`src/rtl/qbus_slave_cycle.sv`:
```
// QBUS slave data-transfer sequencer: synchronizes bus strobes, latches address/data,
// and sequences DATI / DATO(B) / DATIO(B) cycles against a single decoding device.
module qbus_slave_cycle #(
  parameter int unsigned READ_DELAY = 2
) (
  input  logic        qclk,
  input  logic        reset_n,
  input  logic [21:0] RDAL,
  input  logic        RBS7_in,
  input  logic        RSYNC,
  input  logic        RDIN,
  input  logic        RDOUT,
  input  logic        RWTBT,
  input  logic        RINIT,
  output logic [21:0] RAL,
  output logic        RBS7,
  output logic [15:0] RDL,
  output logic        write_byte,
  output logic        write_pulse,
  input  logic        addr_match,
  input  logic [15:0] TDL,
  output logic [15:0] TDAL,
  output logic        tdal_oe,
  output logic        TRPLY
);

  typedef enum logic [2:0] {
    IDLE, DECODE, NOMATCH, ARMED, RDRIVE, WPULSE, RELEASE, WAITSYNC
  } state_t;

  localparam logic [3:0] RD_LOAD = 4'(READ_DELAY);

  logic [1:0] sync_r, din_r, dout_r, init_r, wtbt_r;
  logic       sync, din, dout, init, wtbt;
  logic       sync_low_seen;
  state_t     state, state_d;
  logic [3:0] cnt, cnt_d;
  logic       trply_d, oe_d, wp_d;
  logic       rd_cyc, rd_cyc_d;
  logic       ld_rdl;

  assign sync = sync_r[1];
  assign din  = din_r[1];
  assign dout = dout_r[1];
  assign init = init_r[1];
  assign wtbt = wtbt_r[1];

  always_ff @(posedge qclk or negedge reset_n) begin
    if (!reset_n) begin
      sync_r <= '0;
      din_r  <= '0;
      dout_r <= '0;
      init_r <= '0;
      wtbt_r <= '0;
    end else begin
      sync_r <= {sync_r[0], RSYNC};
      din_r  <= {din_r[0],  RDIN};
      dout_r <= {dout_r[0], RDOUT};
      init_r <= {init_r[0], RINIT};
      wtbt_r <= {wtbt_r[0], RWTBT};
    end
  end

  always_ff @(posedge qclk or negedge reset_n) begin
    if (!reset_n) begin
      state         <= IDLE;
      cnt           <= '0;
      TRPLY         <= 1'b0;
      tdal_oe       <= 1'b0;
      write_pulse   <= 1'b0;
      rd_cyc        <= 1'b0;
      sync_low_seen <= 1'b0;
      RAL           <= '0;
      RBS7          <= 1'b0;
      RDL           <= '0;
      write_byte    <= 1'b0;
    end else begin
      state       <= state_d;
      cnt         <= cnt_d;
      TRPLY       <= trply_d;
      tdal_oe     <= oe_d;
      write_pulse <= wp_d;
      rd_cyc      <= rd_cyc_d;
      // A SYNC already high when leaving reset/INIT must drop before it can start a cycle.
      if (init)
        sync_low_seen <= 1'b0;
      else if (!sync)
        sync_low_seen <= 1'b1;
      if (state == IDLE && sync_low_seen && RSYNC && !sync_r[0] && !init) begin
        RAL  <= RDAL;
        RBS7 <= RBS7_in;
      end
      if (ld_rdl) begin
        RDL        <= RDAL[15:0];
        write_byte <= wtbt;
      end
    end
  end

  always_comb begin
    state_d  = state;
    cnt_d    = cnt;
    trply_d  = 1'b0;
    oe_d     = 1'b0;
    wp_d     = 1'b0;
    rd_cyc_d = rd_cyc;
    ld_rdl   = 1'b0;
    if (init) begin
      state_d = IDLE;
      cnt_d   = '0;
    end else begin
      case (state)
        IDLE:     if (sync && sync_low_seen) state_d = DECODE;
        DECODE:   state_d = addr_match ? ARMED : NOMATCH;
        NOMATCH:  if (!sync) state_d = IDLE;
        ARMED: begin
          if (din) begin
            state_d  = RDRIVE;
            oe_d     = 1'b1;
            cnt_d    = RD_LOAD;
            rd_cyc_d = 1'b1;
          end else if (dout) begin
            state_d  = WPULSE;
            wp_d     = 1'b1;
            trply_d  = 1'b1;
            ld_rdl   = 1'b1;
            rd_cyc_d = 1'b0;
          end else if (!sync) begin
            state_d = IDLE;
          end
        end
        RDRIVE: begin
          oe_d = 1'b1;
          if (cnt <= 4'd1) begin
            cnt_d   = '0;
            trply_d = 1'b1;
            state_d = RELEASE;
          end else begin
            cnt_d = cnt - 4'd1;
          end
        end
        WPULSE: begin
          trply_d = 1'b1;
          state_d = RELEASE;
        end
        RELEASE: begin
          if (rd_cyc ? din : dout) begin
            trply_d = 1'b1;
            oe_d    = rd_cyc;
          end else begin
            state_d = WAITSYNC;
          end
        end
        WAITSYNC: state_d = sync ? ARMED : IDLE;
        default:  state_d = IDLE;
      endcase
    end
  end

  assign TDAL = tdal_oe ? TDL : '0;

endmodule

```
`config.mk`:
```
export PLATFORM = asap7
export DESIGN_NAME = qbus_slave_cycle
export DESIGN_NICKNAME = d
export VERILOG_FILES = /design/src/rtl/qbus_slave_cycle.sv
export SDC_FILE = /design/constraint.sdc
export NUM_CORES = 1
export LEC_CHECK = 0
export ABC_AREA = 1
export BUFFER_PORTS_ARGS = -buffer_cell BUFx2_ASAP7_75t_R
export CAP_MARGIN = 15
export CORE_UTILIZATION = 35
export CORNER = BC
export CTS_CLUSTER_DIAMETER = 25
export DETAILED_ROUTE_END_ITERATION = 8
export SYNTH_ARGS = -nofsm -noshare
export SYNTH_HDL_FRONTEND = slang
export SYNTH_SLANG_ARGS = --single-unit
```
`constraint.sdc`:
```
# times in ps, capacitances in fF
create_clock -name qclk -period 290 [get_ports qclk]
set_input_delay 43.5 -clock qclk [delete_from_list [all_inputs] [get_ports qclk]]
set_output_delay 43.5 -clock qclk [all_outputs]
set_load 1 [all_outputs]
```
======== Yosys cells after proc, flatten, opt, wreduce, memory -nomap -nowiden ========
Index checks and enable logic that the tools add are counted.
operators by class
  magnitude comparators ................... 1
  $add $sub $neg .......................... 1
  bitwise gates (word level) .............. 1
  reduce and logical (&&, ||, !) cells .... 13
  muxes and demuxes ....................... 32
  equality and inequality tests ........... 12
operator list
  kind                                                                    count
  3-bit one-hot mux with 8 select lines                                   1
  3-bit two-way mux                                                       7
  1-bit two-way mux                                                       16
  16-bit two-way mux                                                      1
  3-bit == test (second input constant)                                   4
  4-bit two-way mux                                                       3
  3-bit != test (second input constant)                                   3
  4-bit one-hot mux with 2 select lines                                   1
  3-bit by 2-bit == test with 1-bit output (second input constant)        2
  3-bit AND reduction                                                     2
  1-bit logical AND                                                       5
  4-bit by 1-bit <= comparator with 1-bit output (second input constant)  1
  1-bit one-hot mux with 4 select lines                                   1
  4-bit by 1-bit subtractor with 4-bit output (second input constant)     1
  3-bit by 1-bit == test with 1-bit output (second input constant)        1
  3-bit zero test                                                         1
  3-bit by 2-bit != test with 1-bit output (second input constant)        1
  1-bit one-hot mux with 3 select lines                                   1
  3-bit nonzero test                                                      1
  1-bit zero test                                                         2
  2-bit two-way mux                                                       1
  2-bit by 1-bit != test with 1-bit output (second input constant)        1
  2-bit AND reduction                                                     1
  2-bit nonzero test                                                      1
  1-bit NOT                                                               1
word-level totals
  input port bits ......................... 47
  output and inout bits ................... 59
  register bits after elaboration ......... 62

======== Logic depth before layout (Yosys ltp) ========
Gate-level depths: netlist of run 1.
  depth after elaboration ................. 5
  mapped depth ............................ 9
  depth with buffers taken out ............ 7

======== Worst setup path before layout of run 1 ========
Ideal clock, no wire load.
  path type ............................... register -> register
  from .................................... register state[2]
  to ...................................... register RAL[12]
  setup time .............................. 14.7 ps
  data required time ...................... 275.3 ps
  arrival time ............................ 167.0 ps
  slack ................................... 108.3 ps
  cell stages (with the launch flop) ...... 8
  buffers on the path ..................... 3
  cell sequence ........................... DFFASRHQNx1 -> BUFx6f -> INVx2 -> NOR2x2 -> NAND2x1 -> BUFx4f -> BUFx3 -> AO21x1
between the ends
  cells in the longest elaborated chain, start to end .. 5
ends and longest elaborated chain
  what                            line  text
  start: declaration              36    state_t state, state_d;
  start signal: assignment        78    state <= state_d;
  3-bit zero test                 89    if (state == IDLE && sync_low_seen && RSYNC && !sync_r[0] && !init) begin
  1-bit logical AND (4 in a row)  89
  end signal: assignment          73    RAL <= '0;
  end signal: assignment          90    RAL <= RDAL;
  end: declaration                15    output logic [21:0] RAL,
No other way between the ends.
A chain may end at the register's enable or synchronous reset.

======== Final worst setup path of run 1 ========
  from .................................... register state[1]
  to ...................................... register RAL[6]
Same word-level chain as after synthesis.

==> reports/summary.txt, run 1 <==
Diodes inserted: 0
Initial DRC count: 51
Largest net degree at the start of global routing: 63
Detail Placement HPWL: 711 um
Die footprint: 180 um^2
Setup Buffers After CTS: 0
GPL Wtd Cong: 0.562
Comb power frac: 0.406
Hold path depth: 2
Final Cycle Share: 0.807
I/O pin count: 106
Top Family by Delay on Critical Path: simple AND/OR/NAND/NOR gates
Critical path required time: 331 ps
Internal power: 765 uW
CP Cell Sequence: NAND2x2 > NOR2x2 > NAND2x1 > BUFx3 > NOR2x1 > AO21x1
Clock Tree Root: BUFx4
Net Switching: 433 uW
WP buf/inv: 1
Status: finished clean
Antenna viol nets, final: 0
Vias per cell: 5.66
CP Launch Type: flip-flop
FF-to-FF path depth: 6
First-pass GRT wire length: 1480 um
Max-cap violations: 0
IO Port Bufs: 105
Crit-path max FO: 39
Fin Clk Skew: 3.21 ps
DP Worst Slack: 66.6 ps
Slew @ Worst Pin: 178 ps
Total GRT Usage: 0.0645
Maximum vdd ir drop: 4.79 mV
Pleak: 0.0264 uW
Clk pwr share: 0.189
Class of the most critical setup path: reg2reg
Resize count post-CTS: 0
CTS Sinks: 62
Share of post-route cells with drive strength above 1: 0.321
Design area: 58.9 um^2
Final setup fails: 0
Worst setup EP type: flip-flop
Detailed Route WL: 930 um
Area grow syn2layout: 29.2%
Max Root-Sink Buffers: 2
Post-synth cell types: 28
Sw Ratio: 0.361
Remaining DRCs: 0
Final hold vios: 0
Minimum clock period: 234 ps
Number of synthesis warnings: 1
Htree depth: 3
CP peak stage delay: 71 ps
FP Rows: 41
Rel. slew slack: 0.445
Clock-pin slew on the worst setup and hold paths: 16 ps
Cell Pwr Density: 20300 nW/um^2
Cell depth of the worst setup path: 6
Layout Nets: 540
Register share of total power: 0.405
Worst min path class: in2reg
Worst path arrival time: 275 ps
CP max-delay cell: DFFASRHQNx1
RSZ-0062 raised after global routing: false
#FFs+latches synth: 62
Mean routed wirelength per cell: 1.61 um
Placed cell area: 57.1 um^2
Syn Area/Cell: 0.142 um^2
Iteration count of the initial detailed-routing pass: 4
CTS Buf Count: 9
Register area share after synthesis: 0.515
Die W: 13.4 um
Fmax: 4270 MHz
Slew Limit Fails: 0
Total congestion overflow: 0
Die height: 13.4 um
TritonCTS clock tree: built
Mapped Cells: 321
Initial Utilization: 0.363
Min setup slack post-route: 56.0 ps
Detailed-route via count: 3264
Post-route setup TNS: 0 ps
Vias in the first global route: 3069
Cell Area, Synth: 45.6 um^2
Clock latency on the worst-skew pair: 45 ps
Core Area: 126 um^2
==> layer usage <==
layer / global-route usage / wire length [um]
M7: 0 / 0
M6: 0 / 0
M5: 0.0170 / 24
M4: 0.0328 / 108
M3: 0.115 / 402
M2: 0.156 / 396
==> timing repair <==
item,CTS,global route
hold buffers,5,0
hold endpoints to repair,5,0
setup endpoints to repair,0,0
==> power groups by stage <==
stage	Sequential [uW]	Clock, uW	Combinational (uW)
floorplan	471	0	365
global placement	491	0	485
detailed placement	493	0	488
CTS	486	229	492
global route	490	238	516
finish	485	227	486
==> cell type report <==
type                    instances  area [um^2]
fillers                       678         66.6
clock inverters                 1       0.0729
inverters                      80         3.59
repair buffers                115         8.46
flip-flops and latches         62         23.5
multi-input cells             163         16.8
tie cells                      62         2.71
clock buffers                  12         1.40
well taps                      82         2.39
==> synthesized netlist by cell type <==
master	count	area, um^2
INVx1	77	3.37
DFFASRHQNx1	62	23.5
OAI21x1	41	4.78
AO21x1	26	2.27
NOR2x1	25	2.19
AND2x2	18	1.57
NAND2x1	12	1.05
AND3x1	10	0.875
AOI21x1	10	1.17
BUFx2	6	0.437
BUFx6f	4	0.583
OA21x2	4	0.408
AOI211x1	3	0.525
BUFx3	3	0.262
NOR2x2	3	0.437
INVx2	2	0.117
NAND2x2	2	0.292
NAND3x1	2	0.321
NOR3x1	2	0.321
AND4x1	1	0.102
BUFx12f	1	0.262
BUFx4f	1	0.117
INVx5	1	0.102
OAI22x1	1	0.146
OR3x1	1	0.0875
OR4x1	1	0.102
TIEHIx1	1	0.0437
XOR2x2	1	0.160
==> path summary, 6_finish.rpt <==
path                           start        end  slack, ps
setup / recovery            state[1]     RAL[6]         56
hold / removal                 RINIT  init_r[0]          9
setup reg to reg            state[1]     RAL[6]         56
hold reg to reg            init_r[0]  init_r[1]         31
max in group asynchronous    reset_n  sync_r[0]        217
min in group asynchronous    reset_n  init_r[0]         23
==> layout by cell type (no fill, tap or decap) <==
cell           n
BUFx2        111
AND4x1         1
XOR2x2         1
NOR3x1         2
OAI21x1       41
TIEHIx1       62
NAND2x1       12
OA21x2         4
BUFx8          1
AOI211x1       3
NOR2x2         3
AND2x2        18
AND3x1        10
OAI22x1        1
INVx2          2
OR3x1          1
AOI21x1       10
OR4x1          1
BUFx3          5
BUFx12         1
AO21x1        26
BUFx4          9
INVx3          1
NAND3x1        2
NOR2x1        25
INVx1         77
INVx5          1
NAND2x2        2
DFFASRHQNx1   62
==> stage by stage <==
stage               std cells  power [uW]  hold slack, ps  utilization
floorplan                 382         836            26.6            -
detailed placement        559         981            31.2        0.455
global placement          559         976            31.0        0.455
finish                    577        1200            9.19        0.469
global route              577        1250            6.59        0.469
CTS                       577        1210            7.88        0.469
==> sequential cells by signal (all words and copies together), names as in the netlist, 3 cells and up <==
signal  flops
RAL        22
RDL        16
cnt         4
state       3
==> kinds of logic (layout without fill, tap and decap cells) <==
logic type / Yosys count / in the layout / share of synthesized area
XOR/XNOR: 1 / 1 / 0.00352
flip-flops: 62 / 62 / 0.515
buffers and inverters: 95 / 208 / 0.115
other: 1 / 62 / 0.000959
AO/OA/AOI/OAI: 85 / 85 / 0.204
AND/OR/NAND/NOR: 77 / 77 / 0.161
==> worst reg2reg max path, delay by kind of cell (launching register included) <==
kind,cells,stage delay [ps]
compound gates,1,18
buf+inv,1,37
flops,1,71
simple gates,4,103
(Power assumes the default switching activity.)
==> run 2: changes to the inputs <==
clock period = 240 ps   (was 290 ps; I/O delays follow)
==> reports/summary.txt, run 2 (same netlist as run 1, synthesis figures left out) <==
FP Rows: 41
Critical path required time: 271 ps
Worst setup endpoint: RAL[3]
Commonest cells after routing, fill and taps aside: 115 x BUFx2, 77 x INVx1, 62 x DFFASRHQNx1, 62 x TIEHIx1, 41 x OAI21x1
Internal power: 940 uW
Clock Tree Root: BUFx4
Clock latency on the worst-skew pair: 45 ps
Pleak: 0.0275 uW
CP max-delay cell: DFFASRHQNx1
Worst setup EP type: flip-flop
Vias per cell: 5.66
Clk pwr share: 0.185
Final Cycle Share: 0.853
Area grow syn2layout: 31.3%
Post-CTS Hold Buffers: 6
Detailed-route via count: 3322
Mean routed wirelength per cell: 1.60 um
Share of post-route cells with drive strength above 1: 0.335
WHS: 3.62 ps
Htree depth: 3
Fmax: 4880 MHz
Rel. slew slack: 0.689
Max Root-Sink Buffers: 2
GPL Wtd Cong: 0.555
IO Port Bufs: 105
Total congestion overflow: 0
WP buf/inv: 2
Die footprint: 180 um^2
DP Worst Slack: 41.1 ps
Worst R2R Setup Slack: 35 ps
Max-cap violations: 0
Comb power frac: 0.427
Sw Ratio: 0.358
First-pass GRT wire length: 1510 um
Biggest register: RAL
RR Endpoint: RAL[3]
Net Switching: 524 uW
Largest regs: RAL x22, RDL x16, cnt x4
Clock-pin slew on the worst setup and hold paths: 14 ps
FF-to-FF path depth: 6
Diodes inserted: 0
I/O pin count: 106
Overall Power: 1460 uW
Maximum vdd ir drop: 6.31 mV
Crit. Startpoint: sync_low_seen
Min setup slack post-route: 35.2 ps
Most common cell after layout, fill and taps aside: BUFx2
Antenna viol nets, final: 0
Die height: 13.4 um
Cell depth of the worst setup path: 6
Remaining DRCs: 0
Worst min path class: in2reg
Crit-path max FO: 22
CP Launch Type: flip-flop
Initial Utilization: 0.363
CP peak stage delay: 46 ps
Cell Count, Final, Fillers Out: 587
Resize count post-CTS: 0
Initial DRC count: 28
Largest net degree at the start of global routing: 63
Final setup fails: 0
Fin Clk Skew: 2.34 ps
Post-route setup TNS: 0 ps
Die W: 13.4 um
Placed Cells: 565
Total GRT Usage: 0.0657
CTS Sinks: 62
CTS Buf Count: 9
Detailed Route WL: 940 um
Final hold vios: 0
Iteration count of the initial detailed-routing pass: 2
Vias in the first global route: 3118
FF-to-FF Start: sync_low_seen
Core Area: 126 um^2
Class of the most critical setup path: reg2reg
Detail Placement HPWL: 724 um
Slew @ Worst Pin: 99.4 ps
Status: finished clean
Register share of total power: 0.388
TritonCTS clock tree: built
RSZ-0062 raised after global routing: false
CP Cell Sequence: INVx1 > AND4x1 > NAND2x1 > BUFx6f > NOR2x1 > AO21x1
Minimum clock period: 205 ps
Max reg flops: 22
Setup Buffers After CTS: 0
Layout Nets: 550
Worst path arrival time: 236 ps
Slew Limit Fails: 0
Top Family by Delay on Critical Path: simple AND/OR/NAND/NOR gates
Cell Pwr Density: 24500 nW/um^2
## run 2: changes by cell type in the layout (fill, tap and decap cells not counted)
cell    previous run  this run
BUFx3              5         9
BUFx2            111       115
BUFx6f             0         2
## run 2: metrics by stage
| step | util | cell area, um^2 |
|---|---|---|
| floorplan | - | 48.3 |
| global placement | 0.460 | 57.7 |
| detailed placement | 0.460 | 57.7 |
| CTS | 0.475 | 59.6 |
| global route | 0.477 | 59.9 |
| finish | 0.477 | 59.9 |
## run 2: worst min path at each step
stage          slack (ps)  startpoint  cells past startpoint   endpoint
3_5_place_dp           31   dout_r[0]                      1  dout_r[1]
6_report                4       RSYNC                      2  sync_r[0]
3_3_place_gp           31   wtbt_r[0]                      1  wtbt_r[1]
2_1_floorplan          19     reset_n                      0     RAL[0]
5_1_grt               0.4       RSYNC                      2  sync_r[0]
4_1_cts               0.1       RWTBT                      2  wtbt_r[0]
## run 2: cell type report
| class | count | area (um^2) |
|---|---|---|
| fill | 667 | 65.7 |
| sequential | 62 | 23.5 |
| multi-input combinational | 163 | 16.8 |
| timing repair buffer | 125 | 9.39 |
| inverter | 80 | 3.59 |
| tie | 62 | 2.71 |
| tap | 82 | 2.39 |
| clock buffer | 12 | 1.40 |
| clock inverter | 1 | 0.0729 |
## run 2: power groups by stage
| stage | combinational [uW] | clock, uW | sequential, uW |
|---|---|---|---|
| 2_1_floorplan | 442 | 0 | 569 |
| 3_3_place_gp | 623 | 0 | 577 |
| 3_5_place_dp | 626 | 0 | 578 |
| 4_1_cts | 630 | 278 | 568 |
| 5_1_grt | 661 | 290 | 574 |
| 6_report | 625 | 271 | 568 |
## run 2: metal layers
layer  wire length, um  share of wire  up-vias  track usage
M7                   0              0        -            0
M6                   0              0        0            0
M5                  32          0.034        0       0.0242
M4                 114           0.12       39       0.0321
M3                 404           0.43      210        0.116
M2                 390           0.41     1796        0.154
M1                   -              -     1277            -
==> run 3: changes to the inputs <==
ABC_CLOCK_PERIOD_IN_PS = 240   (was not set)
CELL_PAD_IN_SITES_DETAIL_PLACEMENT = 1   (was not set)
CELL_PAD_IN_SITES_GLOBAL_PLACEMENT = 1   (was not set)
PLACE_DENSITY_LB_ADDON = 0.1   (was not set)
==> reports/summary.txt, run 3 (same netlist as run 1, synthesis figures left out) <==
Vias in the first global route: 3173
Most common cell after layout, fill and taps aside: BUFx2
WL M3: 437 um
Total GRT Usage: 0.0700
Pleak: 0.0272 uW
GPL Wtd Cong: 0.550
Die height: 13.4 um
Core Area: 126 um^2
Worst min path class: in2async
Area grow syn2layout: 31.3%
FP Rows: 41
Internal power: 956 uW
Worst path arrival time: 256 ps
Max Root-Sink Buffers: 2
First-pass GRT wire length: 1590 um
Register share of total power: 0.395
Clock latency on the worst-skew pair: 45 ps
CP Cell Sequence: NAND2x2 > NOR2x2 > NAND2x1 > BUFx6f > NOR2x1 > AO21x1
Clock-pin slew on the worst setup and hold paths: 16 ps
WP buf/inv: 1
Minimum clock period: 216 ps
Total congestion overflow: 0
Filler cells: 908
Fmax: 4640 MHz
Net Switching: 529 uW
Detail Placement HPWL: 765 um
Max reg flops: 22
Slew Limit Fails: 0
Largest regs: RAL x22, RDL x16, cnt x4
Htree depth: 3
CTS Sinks: 62
Final hold vios: 0
Comb power frac: 0.394
Layout Nets: 546
Diodes inserted: 0
Design area: 59.9 um^2
Fin Clk Skew: 2.81 ps
Sw Ratio: 0.356
CP max-delay cell: DFFASRHQNx1
Detailed-route via count: 3232
Share of post-route cells with drive strength above 1: 0.333
Clk pwr share: 0.211
Largest net degree at the start of global routing: 40
Antenna viol nets, final: 0
TritonCTS clock tree: built
Initial DRC count: 71
CP peak stage delay: 71 ps
Maximum vdd ir drop: 5.46 mV
Post-route setup TNS: 0 ps
Cell Pwr Density: 24800 nW/um^2
Max-cap violations: 0
Commonest cells after routing, fill and taps aside: 116 x BUFx2, 77 x INVx1, 62 x DFFASRHQNx1, 62 x TIEHIx1, 41 x OAI21x1
Biggest register: RAL
Worst setup EP type: flip-flop
Die footprint: 180 um^2
Iteration count of the initial detailed-routing pass: 2
RSZ-0062 raised after global routing: false
Detailed Route WL: 980 um
CP Launch Type: flip-flop
Slew @ Worst Pin: 98.9 ps
FF-to-FF Start: state[1]
Vias per cell: 5.52
Die W: 13.4 um
Final Cycle Share: 0.898
Rel. slew slack: 0.691
Crit. Startpoint: state[1]
Placed cell area: 57.3 um^2
I/O pin count: 106
Initial Utilization: 0.363
CTS Buf Count: 9
Clock Tree Root: BUFx4
Status: finished clean
Critical path required time: 281 ps
IO Port Bufs: 105
M2 wire length: 429 um
Class of the most critical setup path: reg2reg
M4 WL: 70 um
Crit-path max FO: 39
Remaining DRCs: 0
Top Family by Delay on Critical Path: simple AND/OR/NAND/NOR gates
Final setup fails: 0
Resize count post-CTS: 0
Mean routed wirelength per cell: 1.67 um
-- run 3: worst register-to-register path, stage delays in order (launching register included) --
cell	delay, ps
DFFASRHQNx1	71
NAND2x2	30
NOR2x2	21
NAND2x1	17
BUFx6f	23
NOR2x1	31
AO21x1	17
-- run 3: area by class of cell --
| type | instances | area, um^2 | share of cell area |
|---|---|---|---|
| tie cells | 62 | 2.71 | 0.0453 |
| flip-flops and latches | 62 | 23.5 | 0.393 |
| clock inverters | 2 | 0.160 | 0.00268 |
| inverters | 80 | 3.59 | 0.0599 |
| well taps | 82 | 2.39 | 0.0399 |
| clock buffers | 14 | 1.69 | 0.0282 |
| multi-input cells | 163 | 16.8 | 0.281 |
| repair buffers | 121 | 9.03 | 0.151 |
-- run 3: final timing paths --
| path | cells past startpoint | slack, ps | end |
|---|---|---|---|
| min in group qclk | 3 | 3 | RDL[14] |
| max | 6 | 24 | RAL[3] |
| max in group asynchronous | 2 | 166 | RAL[5] |
| min reg2reg | 1 | 29 | dout_r[1] |
| max reg2reg | 6 | 24 | RAL[3] |
| min | 1 | 2 | init_r[0] |
-- run 3: timing repair --
action | in CTS | in global routing
setup buffers | 0 | 0
hold endpoints to repair | 5 | 1
hold buffers | 9 | 1
-- run 3: power by group through the flow --
stage | sequential [uW] | combinational, uW | clock (uW)
3_3_place_gp | 594 | 587 | 0
3_5_place_dp | 597 | 592 | 0
4_1_cts | 588 | 596 | 320
6_report | 587 | 586 | 313
5_1_grt | 595 | 627 | 332
2_1_floorplan | 569 | 442 | 0
-- run 3: metrics by stage --
step	hold WS, ps	worst slack, ps	cells	utilization	total power [uW]
2_1_floorplan	19.1	58.3	382	-	1010
3_3_place_gp	31.0	38.1	560	0.456	1180
3_5_place_dp	31.5	31.5	560	0.456	1190
4_1_cts	0.616	29.6	585	0.476	1500
5_1_grt	0.696	16.1	586	0.477	1550
6_report	1.92	24.4	586	0.477	1490
-- run 3: layer usage --
| metal | up-vias | share of wire | GRT usage |
|---|---|---|---|
| M3 | 174 | 0.45 | 0.127 |
| M4 | 51 | 0.071 | 0.0221 |
| M2 | 1735 | 0.44 | 0.170 |
| M1 | 1272 | - | - |
| M7 | - | 0 | 0 |
| M5 | 0 | 0.043 | 0.0272 |
| M6 | 0 | 0 | 0 |
